[src/rtl/instruction_fetch_unit.sv]
// instruction_fetch_unit: PC/fetch FSM with one outstanding request and a 2-entry {pc, instr} FIFO toward decode
module instruction_fetch_unit #(
    parameter logic [31:0] RESET_PC = 32'h0000_0000
) (
    input  logic        clk_i,
    input  logic        rst_ni,
    input  logic        stall_i,
    input  logic        pcsrc_i,
    input  logic [31:0] branch_target_i,
    output logic        imem_req_o,
    output logic [31:0] imem_addr_o,
    input  logic        imem_gnt_i,
    input  logic        imem_rvalid_i,
    input  logic [31:0] imem_rdata_i,
    output logic        fd_valid_o,
    output logic [31:0] fd_pc_o,
    output logic [31:0] fd_pc_plus4_o,
    output logic [31:0] fd_instr_o
);
    localparam logic [31:0] NOP = 32'h0000_0013;

    typedef enum logic [1:0] {RUN, WAIT, DISCARD} state_t;

    state_t      state;
    logic [31:0] pc;
    logic [31:0] fifo_pc [2];
    logic [31:0] fifo_instr [2];
    logic        rd_ptr;
    logic        wr_ptr;
    logic [1:0]  count;
    logic [31:0] target;
    logic        push;
    logic        pop;

    assign target        = {branch_target_i[31:2], 2'b00};
    assign imem_req_o    = rst_ni && state == RUN && count < 2'd2;
    assign imem_addr_o   = pc;
    assign push          = state == WAIT && imem_rvalid_i && !pcsrc_i;
    assign pop           = fd_valid_o && !stall_i && !pcsrc_i;
    assign fd_valid_o    = count != 2'd0;
    assign fd_pc_o       = fd_valid_o ? fifo_pc[rd_ptr] : 32'h0;
    assign fd_instr_o    = fd_valid_o ? fifo_instr[rd_ptr] : NOP;
    assign fd_pc_plus4_o = fd_pc_o + 32'd4;

    // Fetch FSM: advances PC on grant, tracks the single outstanding request, drops stale responses
    always_ff @(posedge clk_i or negedge rst_ni) begin
        if (!rst_ni) begin
            state <= RUN;
            pc    <= RESET_PC;
        end else begin
            case (state)
                RUN: begin
                    if (imem_req_o && imem_gnt_i) begin
                        pc    <= pcsrc_i ? target : pc + 32'd4;
                        state <= pcsrc_i ? DISCARD : WAIT;
                    end else if (pcsrc_i) begin
                        pc <= target;
                    end
                end
                WAIT: begin
                    if (pcsrc_i) pc <= target;
                    if (pcsrc_i || imem_rvalid_i) state <= (pcsrc_i && !imem_rvalid_i) ? DISCARD : RUN;
                end
                DISCARD: begin
                    if (pcsrc_i) pc <= target;
                    if (imem_rvalid_i) state <= RUN;
                end
                default: state <= RUN;
            endcase
        end
    end

    // Decode FIFO: pushes the granted fetch's PC (PC-4) with its data, pops on accept, flushes on redirect
    always_ff @(posedge clk_i or negedge rst_ni) begin
        if (!rst_ni) begin
            rd_ptr <= 1'b0;
            wr_ptr <= 1'b0;
            count  <= 2'd0;
            for (int i = 0; i < 2; i++) begin
                fifo_pc[i]    <= 32'h0;
                fifo_instr[i] <= NOP;
            end
        end else if (pcsrc_i) begin
            rd_ptr <= 1'b0;
            wr_ptr <= 1'b0;
            count  <= 2'd0;
        end else begin
            if (push) begin
                fifo_pc[wr_ptr]    <= pc - 32'd4;
                fifo_instr[wr_ptr] <= imem_rdata_i;
                wr_ptr             <= ~wr_ptr;
            end
            if (pop) rd_ptr <= ~rd_ptr;
            count <= count + 2'(push) - 2'(pop);
        end
    end
endmodule

[config.mk]
export PLATFORM = asap7
export DESIGN_NAME = instruction_fetch_unit
export DESIGN_NICKNAME = d
export VERILOG_FILES = /design/src/rtl/instruction_fetch_unit.sv
export SDC_FILE = /design/constraint.sdc
export NUM_CORES = 1
export LEC_CHECK = 0
export BUFFER_PORTS_ARGS = -buffer_cell BUFx2_ASAP7_75t_R
export CELL_PAD_IN_SITES_DETAIL_PLACEMENT = 1
export CELL_PAD_IN_SITES_GLOBAL_PLACEMENT = 1
export CORE_UTILIZATION = 46
export CORNER = BC
export DETAILED_ROUTE_END_ITERATION = 16
export PLACE_DENSITY = 0.91
export SYNTH_ARGS = -nofsm -noshare
export SYNTH_HDL_FRONTEND = slang
export SYNTH_SLANG_ARGS = --single-unit
export TNS_END_PERCENT = 100
[constraint.sdc]
# times in ps, capacitances in fF
create_clock -name clk_i -period 325 [get_ports clk_i]
set_input_delay 16.25 -clock clk_i [delete_from_list [all_inputs] [get_ports clk_i]]
set_output_delay 16.25 -clock clk_i [all_outputs]
set_load 5 [all_outputs]
======== Yosys cells after proc, flatten, opt, wreduce, memory -nomap -nowiden ========
Cells that the tools add are included.
storage, ports and cells
  bits of input ports ..................... 70
  bits in registers ....................... 166
  output and inout port bits .............. 130
cells by class
  reduce and logical (&&, ||, !) cells .... 21
  $add $sub $neg .......................... 5
  multiplexer cells ....................... 27
  equality and inequality tests ........... 5
  order comparisons ....................... 4
  bitwise gates (word level) .............. 5
operators with widths
  operator               number
  $mux 32                12
  $bwmux 64              2
  $add 32x3->32 const B  2
  $pmux 32 s2            1
  $demux 32 s1           1
  $sub 32x3->32 const B  1
  $mux 2                 6
  $logic_and 1x1->1      9
  $reduce_bool 2->1      4
  $pmux 2 s3             1
  $ge 2x2->1 const B     2
  $mux 1                 4
  $ne 2x1->1 const B     2
  $not 1->2              2
  $logic_not 1->1        3
  $not 1->1              3
  $reduce_and 3->1       1
  $add 2x1->2            1
  $eq 2x1->1 const B     1
  $eq 2x2->1 const B     1
  $logic_not 2->1        1
  $lt 2x1->1 const B     1
  $lt 2x2->1 const B     1
  $ne 2x2->1 const B     1
  4 further kinds        4

======== Longest topological paths before layout ========
Gate-level depths: netlist of run 1.
  word-level depth ........................ 6
  gate-level depth with buffers ........... 10

======== Worst setup path before layout of run 1 ========
No wires, ideal clock.
  kind .................................... register -> output
  start ................................... register count[1]
  end ..................................... output port fd_pc_plus4_o[31]
  path slack .............................. 40.0 ps
  data required time ...................... 308.8 ps
  cell stages (with the launch flop) ...... 10
  data arrival time ....................... 268.7 ps
  cell sequence ........................... DFFASRHQNx1 -> NAND2x1 -> BUFx3 -> BUFx3 -> OA211x2 -> BUFx2 -> AND5x1 -> AND4x1 -> AND3x1 -> XOR2x2
between the ends
  word-level cells in the longest chain between the ends .. 3
RTL lines
  element                 line  source
  from (decl)             30    logic [1:0] count;
  from (signal assigned)  94    count <= count + 2'(push) - 2'(pop);
  $reduce_bool 2->1       40    assign fd_valid_o = count != 2'd0;
  $mux 32                 41    assign fd_pc_o = fd_valid_o ? fifo_pc[rd_ptr] : 32'h0;
  via fd_pc_o[24]         16    output logic [31:0] fd_pc_o,
  $add 32x3->32           43    assign fd_pc_plus4_o = fd_pc_o + 32'd4;
  to (decl)               17    output logic [31:0] fd_pc_plus4_o,
The timed path passes the listed nets, and every way through them passes these cells.

======== Final worst setup path of run 1 ========
  start ................................... register rd_ptr
  end ..................................... output port fd_pc_plus4_o[19]
between the ends
  word-level cells in the longest chain between the ends .. 6
RTL lines
  element                                      line  source
  from (decl)                                  28    logic rd_ptr;
  from (signal assigned)                       93    if (pop) rd_ptr <= ~rd_ptr;
  $not 1->2 (implied by the code)              41
  $mux 32 (implied by the code) (3 in series)  41
  $mux 32                                      41
  $add 32x3->32                                43
Every way passes these cells. The select of a mux whose other input is x is not followed.

==> results of run 1 <==
==> tightest hold or removal path, stage by stage <==
cell	delay, ps
BUFx2	10
BUFx2	12
BUFx3	16
BUFx2	30
==> metal layers <==
metal,up-vias,track usage,part of all wire
M7,-,0,0
M6,0,0,0
M5,0,0.03261,0.034
M4,167,0.03064,0.10
M3,962,0.3061,0.54
M2,7110,0.2857,0.32
M1,4561,-,-
==> timing repair <==
action | in CTS | in global routing
endpoints found under the hold margin | 113 | 6
cloned | 2 | 0
setup endpoints to repair | 17 | 21
gates resized for setup | 63 | 13
hold buffers | 219 | 6
setup buffers | 21 | 16
pin swaps | 24 | 20
==> cells by family (layout without fill, tap and decap cells) <==
kind of cell / after synthesis / count (layout)
and+or+nand+nor: 356 / 356
AOI/OAI and AO/OA: 289 / 289
buffers and inverters: 217 / 628
DFF: 166 / 166
xor gates and xnor gates: 58 / 58
other: 1 / 166
==> final cells by class <==
class | instances | area, µm² | area share
clock buffer | 21 | 4.082 | 0.02086
clock inverter | 11 | 1.487 | 0.007599
inverter | 109 | 4.782 | 0.02444
multi-input combinational | 703 | 72.43 | 0.3701
sequential | 166 | 62.93 | 0.3216
tap | 132 | 3.849 | 0.01967
tie | 166 | 7.261 | 0.03710
timing repair buffer | 487 | 38.87 | 0.1986
==> stage by stage <==
step | instances | hold WS (ps)
floorplan | 1252 | -9.542
global placement | 1499 | 21.28
detailed placement | 1499 | 21.42
CTS | 1773 | 0.2067
global route | 1795 | 0.5328
finish | 1795 | 1.557
==> worst paths after layout <==
check	end	slack, ps	cells past startpoint
max in group asynchronous	fifo_instr[32]	239	4
worst max-delay path	fd_pc_plus4_o[19]	-12	12
min in group clk_i	fifo_instr[10]	2	5
worst min-delay path	fifo_pc[7]	2	4
worst max register to register	imem_addr_o[31]	36	8
worst min register to register	imem_addr_o[1]	45	1
==> where the power goes <==
group / internal [mW] / switching (mW) / total, mW
logic: 0.569 / 0.530 / 1.10
registers: 0.974 / 0.208 / 1.18
clock network: 0.374 / 0.325 / 0.698
==> cells in the final DEF (no fill, tap or decap), types with 3 or more instances in the layout <==
cell and count:
INVx1 108, AND5x1 6, INVx4 3, OR3x2 3, OAI21x1 11, XNOR2x2 43, AND3x4 5, BUFx10 17
OA211x2 60, NAND2x2 4, BUFx2 403, AND5x2 3, INVx3 3, OR2x2 12, AO22x1 7, OR3x1 12
DFFASRHQNx1 166, AND2x2 28, INVx5 3, NAND2x1 76, OA21x2 15, AND4x1 13, TIEHIx1 166, AO32x1 20
AO21x1 162, NOR2x1 141, OR4x1 7, XOR2x2 15, BUFx3 53, AND3x1 34, AOI21x1 4, AO221x1 4
OR4x2 3, BUFx6f 28
==> sequential cells by signal, indices dropped and copies added, names as in the netlist <==
register and cells:
wr_ptr 1, count 2, imem_addr_o 32, state 2, fifo_pc 64, rd_ptr 1
fifo_instr 64
==> results.yml, run 1 <==
run_status:
  status: "complete, but fails checks"
  violations: "setup timing"
power:
  vdd_drop_max_v: 0.005173
  p_leak_nw: 113.7
  cellPowerDensity_nw_per_um2: 15220
  total_power_mw: 2.979
logic_synthesis:
  synth.top_cell.area_share: 0.4269
  yosysUniqueCellTypes: 39
  synth_fa_ha_area_frac: 0
  synthMostInstantiatedCell: "DFFASRHQNx1"
  yosys.area.top_type: "DFFASRHQNx1"
  synth_compound_area_frac: 0.1982
  async_reset_ff_frac: 1.000
  ys_seq_area_frac: 0.4269
  synthTopCellsByCount: "166 x DFFASRHQNx1, 163 x AO21x1, 141 x NOR2x1"
  synth-xor-area-share: 0.06310
  synthTopCellsByArea: "DFFASRHQNx1 43%, AO21x1 9.7%, NOR2x1 8.4%"
  ys_warn_count: 1
  synth-main-ff-cell: "DFFASRHQNx1"
  syn_inst: 1087
  yosys_register_bits: 166
  syn_area_per_cell_um2: 0.1356
  synth_area_um2: 147.4
  synth_comb_area_leader: "simple AND/OR/NAND/NOR gates"
  yosys.area_share.simple: 0.2199
place:
  dpl.hpwl_um: 2506
  post-place-ws_ps: 16.36
  place.gp.congestion: 0.5728
  portBuffers: 197
  placed_cell_area_um2: 167.2
sta:
  slew_violations: 0
  fin_tns_setup_ps: -53.40
  grt_setup_unrepaired: "yes"
  fmax_ghz: 2.964
  fin_crit_sh: 1.038
  setup_ws_ps: -12.41
  min_period_ps: 337.4
  hold_viol: 0
  tightestPinTransition_ps: 137.0
  fin_skew_ps: 6.261
  setup_viol: 9
  slew_headroom: 0.5718
cts:
  cts_buffers: 17
  clk_latency_ps: 66
  cts_tree: "done"
  cts-root-buf: "BUFx4"
  clock_path_buffers: 2
  cts_max_level: 4
  clk_pin_slew_ps: 13
  clock-sinks: 166
drt:
  drt_iter0_drc: 336
  m3WireLength_um: 2395
  wl_m2_um: 1438
  ant_nets: 0
  remaining_drc_errors: 0
  wl_m4_um: 463
  viasPerCell: 7.131
  wirelength_um: 4451
  vias: 12800
  wl_per_cell_um: 2.480
  drt_first_pass_iters: 4
critical_path:
  critPathLaunchType: "flop"
  cp_top_family: "buffers and inverters"
  critical-path-max-stage-delay_ps: 47
  r2r-start: "imem_addr_o[3]"
  crit_path_end_kind: "primary output"
  crit_fanout: 8
  cpMostUsedCell: "BUFx6f"
  path_cells: "BUFx10 -> BUFx12f -> BUFx6f -> NAND2x2 -> OA211x2 -> AND3x4 -> AND3x4 -> BUFx6f -> BUFx6f -> NAND2x2 -> XNOR2x2 -> BUFx6f"
  crit_buf_inv: 6
  crit_path_start: "rd_ptr"
  cpMaxStageDelayCell: "DFFASRHQNx1"
  critical_path_arrival_ps: 321
  crit_type: "reg -> out"
  required_ps: 309
min_path:
  hold_path_class: "in -> async"
global_route:
  grt_util_all_layers: 0.1354
  grt_max_degree: 93
  grt_pass1_vias: 12320
  grt_first_pass_wirelength_um: 6748
  overflow: 0
die:
  core_um2: 318.5
  die_y_um: 19.90
  die_x_um: 19.90
  rows: 66
  io_pins: 200
  die_area_um2: 396.1
  start_util: 0.4628
finish:
  antenna_cells: 0
  layout-drive-gt1-share: 0.4324
  finalNetCount: 1720
  nFillCells: 2424
  design_area_um2: 195.7
  areaGrowthSynthToFinish_pct: 32.75
  final_util: 0.6144
flow_run:
  maxCapViolCount: 0
Power figures use the tool's default switching activity.
==> run 2: changes to the inputs <==
--- a/config.mk
+++ b/config.mk
@@ -5,12 +5,12 @@
 export SDC_FILE = /design/constraint.sdc
 export NUM_CORES = 1
 export LEC_CHECK = 0
-export BUFFER_PORTS_ARGS = -buffer_cell BUFx2_ASAP7_75t_R
 export CELL_PAD_IN_SITES_DETAIL_PLACEMENT = 1
 export CELL_PAD_IN_SITES_GLOBAL_PLACEMENT = 1
-export CORE_UTILIZATION = 46
+export CORE_UTILIZATION = 51
 export CORNER = BC
 export DETAILED_ROUTE_END_ITERATION = 16
+export DONT_BUFFER_PORTS = 1
 export PLACE_DENSITY = 0.91
 export SYNTH_ARGS = -nofsm -noshare
 export SYNTH_HDL_FRONTEND = slang
==> results.yml, run 2 (same netlist as run 1, synthesis figures left out) <==
power:
  vdd_drop_max_v: 0.004574
  cellPowerDensity_nw_per_um2: 15840
  p_leak_nw: 102.4
drt:
  ant_nets: 0
  wirelength_um: 4239
  drt_first_pass_iters: 6
  viasPerCell: 7.401
  wl_per_cell_um: 2.586
  wl_m4_um: 556
  wl_m2_um: 1336
  m3WireLength_um: 2225
  drt_iter0_drc: 309
  vias: 12130
  remaining_drc_errors: 0
cts:
  clock_path_buffers: 2
  clock-sinks: 166
  clk_latency_ps: 64
  clk_pin_slew_ps: 17
  cts_buffers: 17
  cts_max_level: 4
  cts-root-buf: "BUFx4"
  cts_tree: "done"
die:
  core_um2: 283.8
  io_pins: 200
  die_x_um: 19.00
  start_util: 0.5194
  die_y_um: 19.00
  rows: 62
  die_area_um2: 361.0
finish:
  finalNetCount: 1572
  areaGrowthSynthToFinish_pct: 24.78
  final_common_cell: "BUFx2"
  mostFrequentLayoutCells: "286 x BUFx2, 166 x DFFASRHQNx1, 166 x TIEHIx1, 163 x AO21x1, 141 x NOR2x1"
  nFillCells: 2169
  layout-drive-gt1-share: 0.3776
  fin_cells: 1639
  antenna_cells: 0
critical_path:
  cp_top_family: "simple AND/OR/NAND/NOR gates"
  crit_path_end_kind: "primary output"
  critical-path-max-stage-delay_ps: 49
  r2r-start: "imem_addr_o[4]"
  crit_type: "reg -> out"
  crit_path_start: "count[1]"
  crit_fanout: 8
  regToRegSetupSlack_ps: 17
  r2r_end: "imem_addr_o[23]"
  path_cells: "NAND2x2 -> BUFx6f -> OA211x2 -> AND5x2 -> AND4x1 -> AND3x4 -> XOR2x2"
  rr_worst_depth: 7
  critical_path_arrival_ps: 309
  cpMaxStageDelayCell: "DFFASRHQNx1"
  required_ps: 309
  critPathLaunchType: "flop"
  crit_buf_inv: 1
global_route:
  grt_pass1_vias: 11360
  grt_max_degree: 111
  overflow: 0
  grt_first_pass_wirelength_um: 6334
  grt_util_all_layers: 0.1380
sta:
  min_period_ps: 325.7
  slew_headroom: 0.1704
  fmax_ghz: 3.070
  hold_viol: 2
  slew_violations: 0
  fin_skew_ps: 4.523
  fin_crit_sh: 1.002
  fin_tns_setup_ps: -1.107
  grt_setup_unrepaired: "yes"
  hold_slack_ps: -1.935
  setup_viol: 2
  setup_ws_ps: -0.6829
  tightestPinTransition_ps: 265.5
min_path:
  hold_path_class: "in -> async"
place:
  dpl.cell_count: 1303
  dpl.hpwl_um: 2327
  place.gp.congestion: 0.5507
  portBuffers: 0
run_status:
  violations: "hold timing, setup timing"
  status: "complete, but fails checks"
flow_run:
  maxCapViolCount: 0
==> run 2: changes by cell type in the layout (fill, tap and decap cells not counted), moves of 2 or more <==
cell and delta:
BUFx6f -16, AND3x1 -3, BUFx3 -15, BUFx2 -117, BUFx12 -2, AND3x2 +3
BUFx12f -2, CKINVDCx5p33 +5
==> run 2: worst max-delay path by stage <==
stage / endpoint / slack [ps] / depth (start not counted)
6_report: fd_pc_plus4_o[31] / -0.7 / 7
5_1_grt: fd_pc_plus4_o[31] / -8 / 7
4_1_cts: fd_pc_plus4_o[24] / 0.4 / 8
3_5_place_dp: fd_pc_plus4_o[31] / 25 / 7
3_3_place_gp: fd_pc_plus4_o[31] / 30 / 7
2_1_floorplan: fd_pc_plus4_o[31] / 40 / 9
==> run 2: metal layers <==
layer / share of wire / up-vias / global-route usage
M7: 0 / - / 0
M6: 0 / 0 / 0
M5: 0.028 / 0 / 0.02954
M4: 0.13 / 129 / 0.04735
M3: 0.52 / 1062 / 0.3021
M2: 0.32 / 6672 / 0.2924
M1: - / 4267 / -
==> run 2: what timing repair did <==
item                                    4_1_cts  5_1_grt
setup buffers                                 8        6
endpoints found under the setup margin       21       19
hold endpoints to repair                    270       13
hold buffers                                270       14
pin swaps                                    14       23
gates cloned                                  5        1
==> run 2: layout make-up <==
| class | instances | area (µm²) | share of cell area |
|---|---|---|---|
| inverter | 109 | 4.811 | 0.02616 |
| timing repair buffer | 338 | 26.46 | 0.1439 |
| multi-input combinational | 704 | 72.67 | 0.3951 |
| tie | 166 | 7.261 | 0.03947 |
| tap | 124 | 3.616 | 0.01966 |
| clock buffer | 19 | 3.616 | 0.01966 |
| sequential | 166 | 62.93 | 0.3421 |
| clock inverter | 13 | 2.581 | 0.01403 |
==> run 2: through the flow <==
step | worst slack (ps) | util | power, mW | area (µm²)
floorplan | 40.04 | - | 1.936 | 154.6
finish | -0.6829 | 0.6480 | 2.913 | 183.9
CTS | 0.4190 | 0.6389 | 2.864 | 181.3
detailed placement | 24.97 | 0.5398 | 2.001 | 153.2
global route | -8.464 | 0.6480 | 2.988 | 183.9
global placement | 29.90 | 0.5398 | 1.980 | 153.2
==> run 2: worst reg2reg max path: stages, from the launching register on <==
cell and delay, ps:
DFFASRHQNx1 57, OR4x2 45, OR3x2 37, OR4x1 54
OR2x2 41, AO221x1 27, OA211x2 28, BUFx2 14
==> run 2: power by group <==
| part | switching (mW) | internal (mW) |
|---|---|---|
| Sequential | 0.202 | 0.975 |
| Clock | 0.344 | 0.340 |
| Combinational | 0.518 | 0.535 |
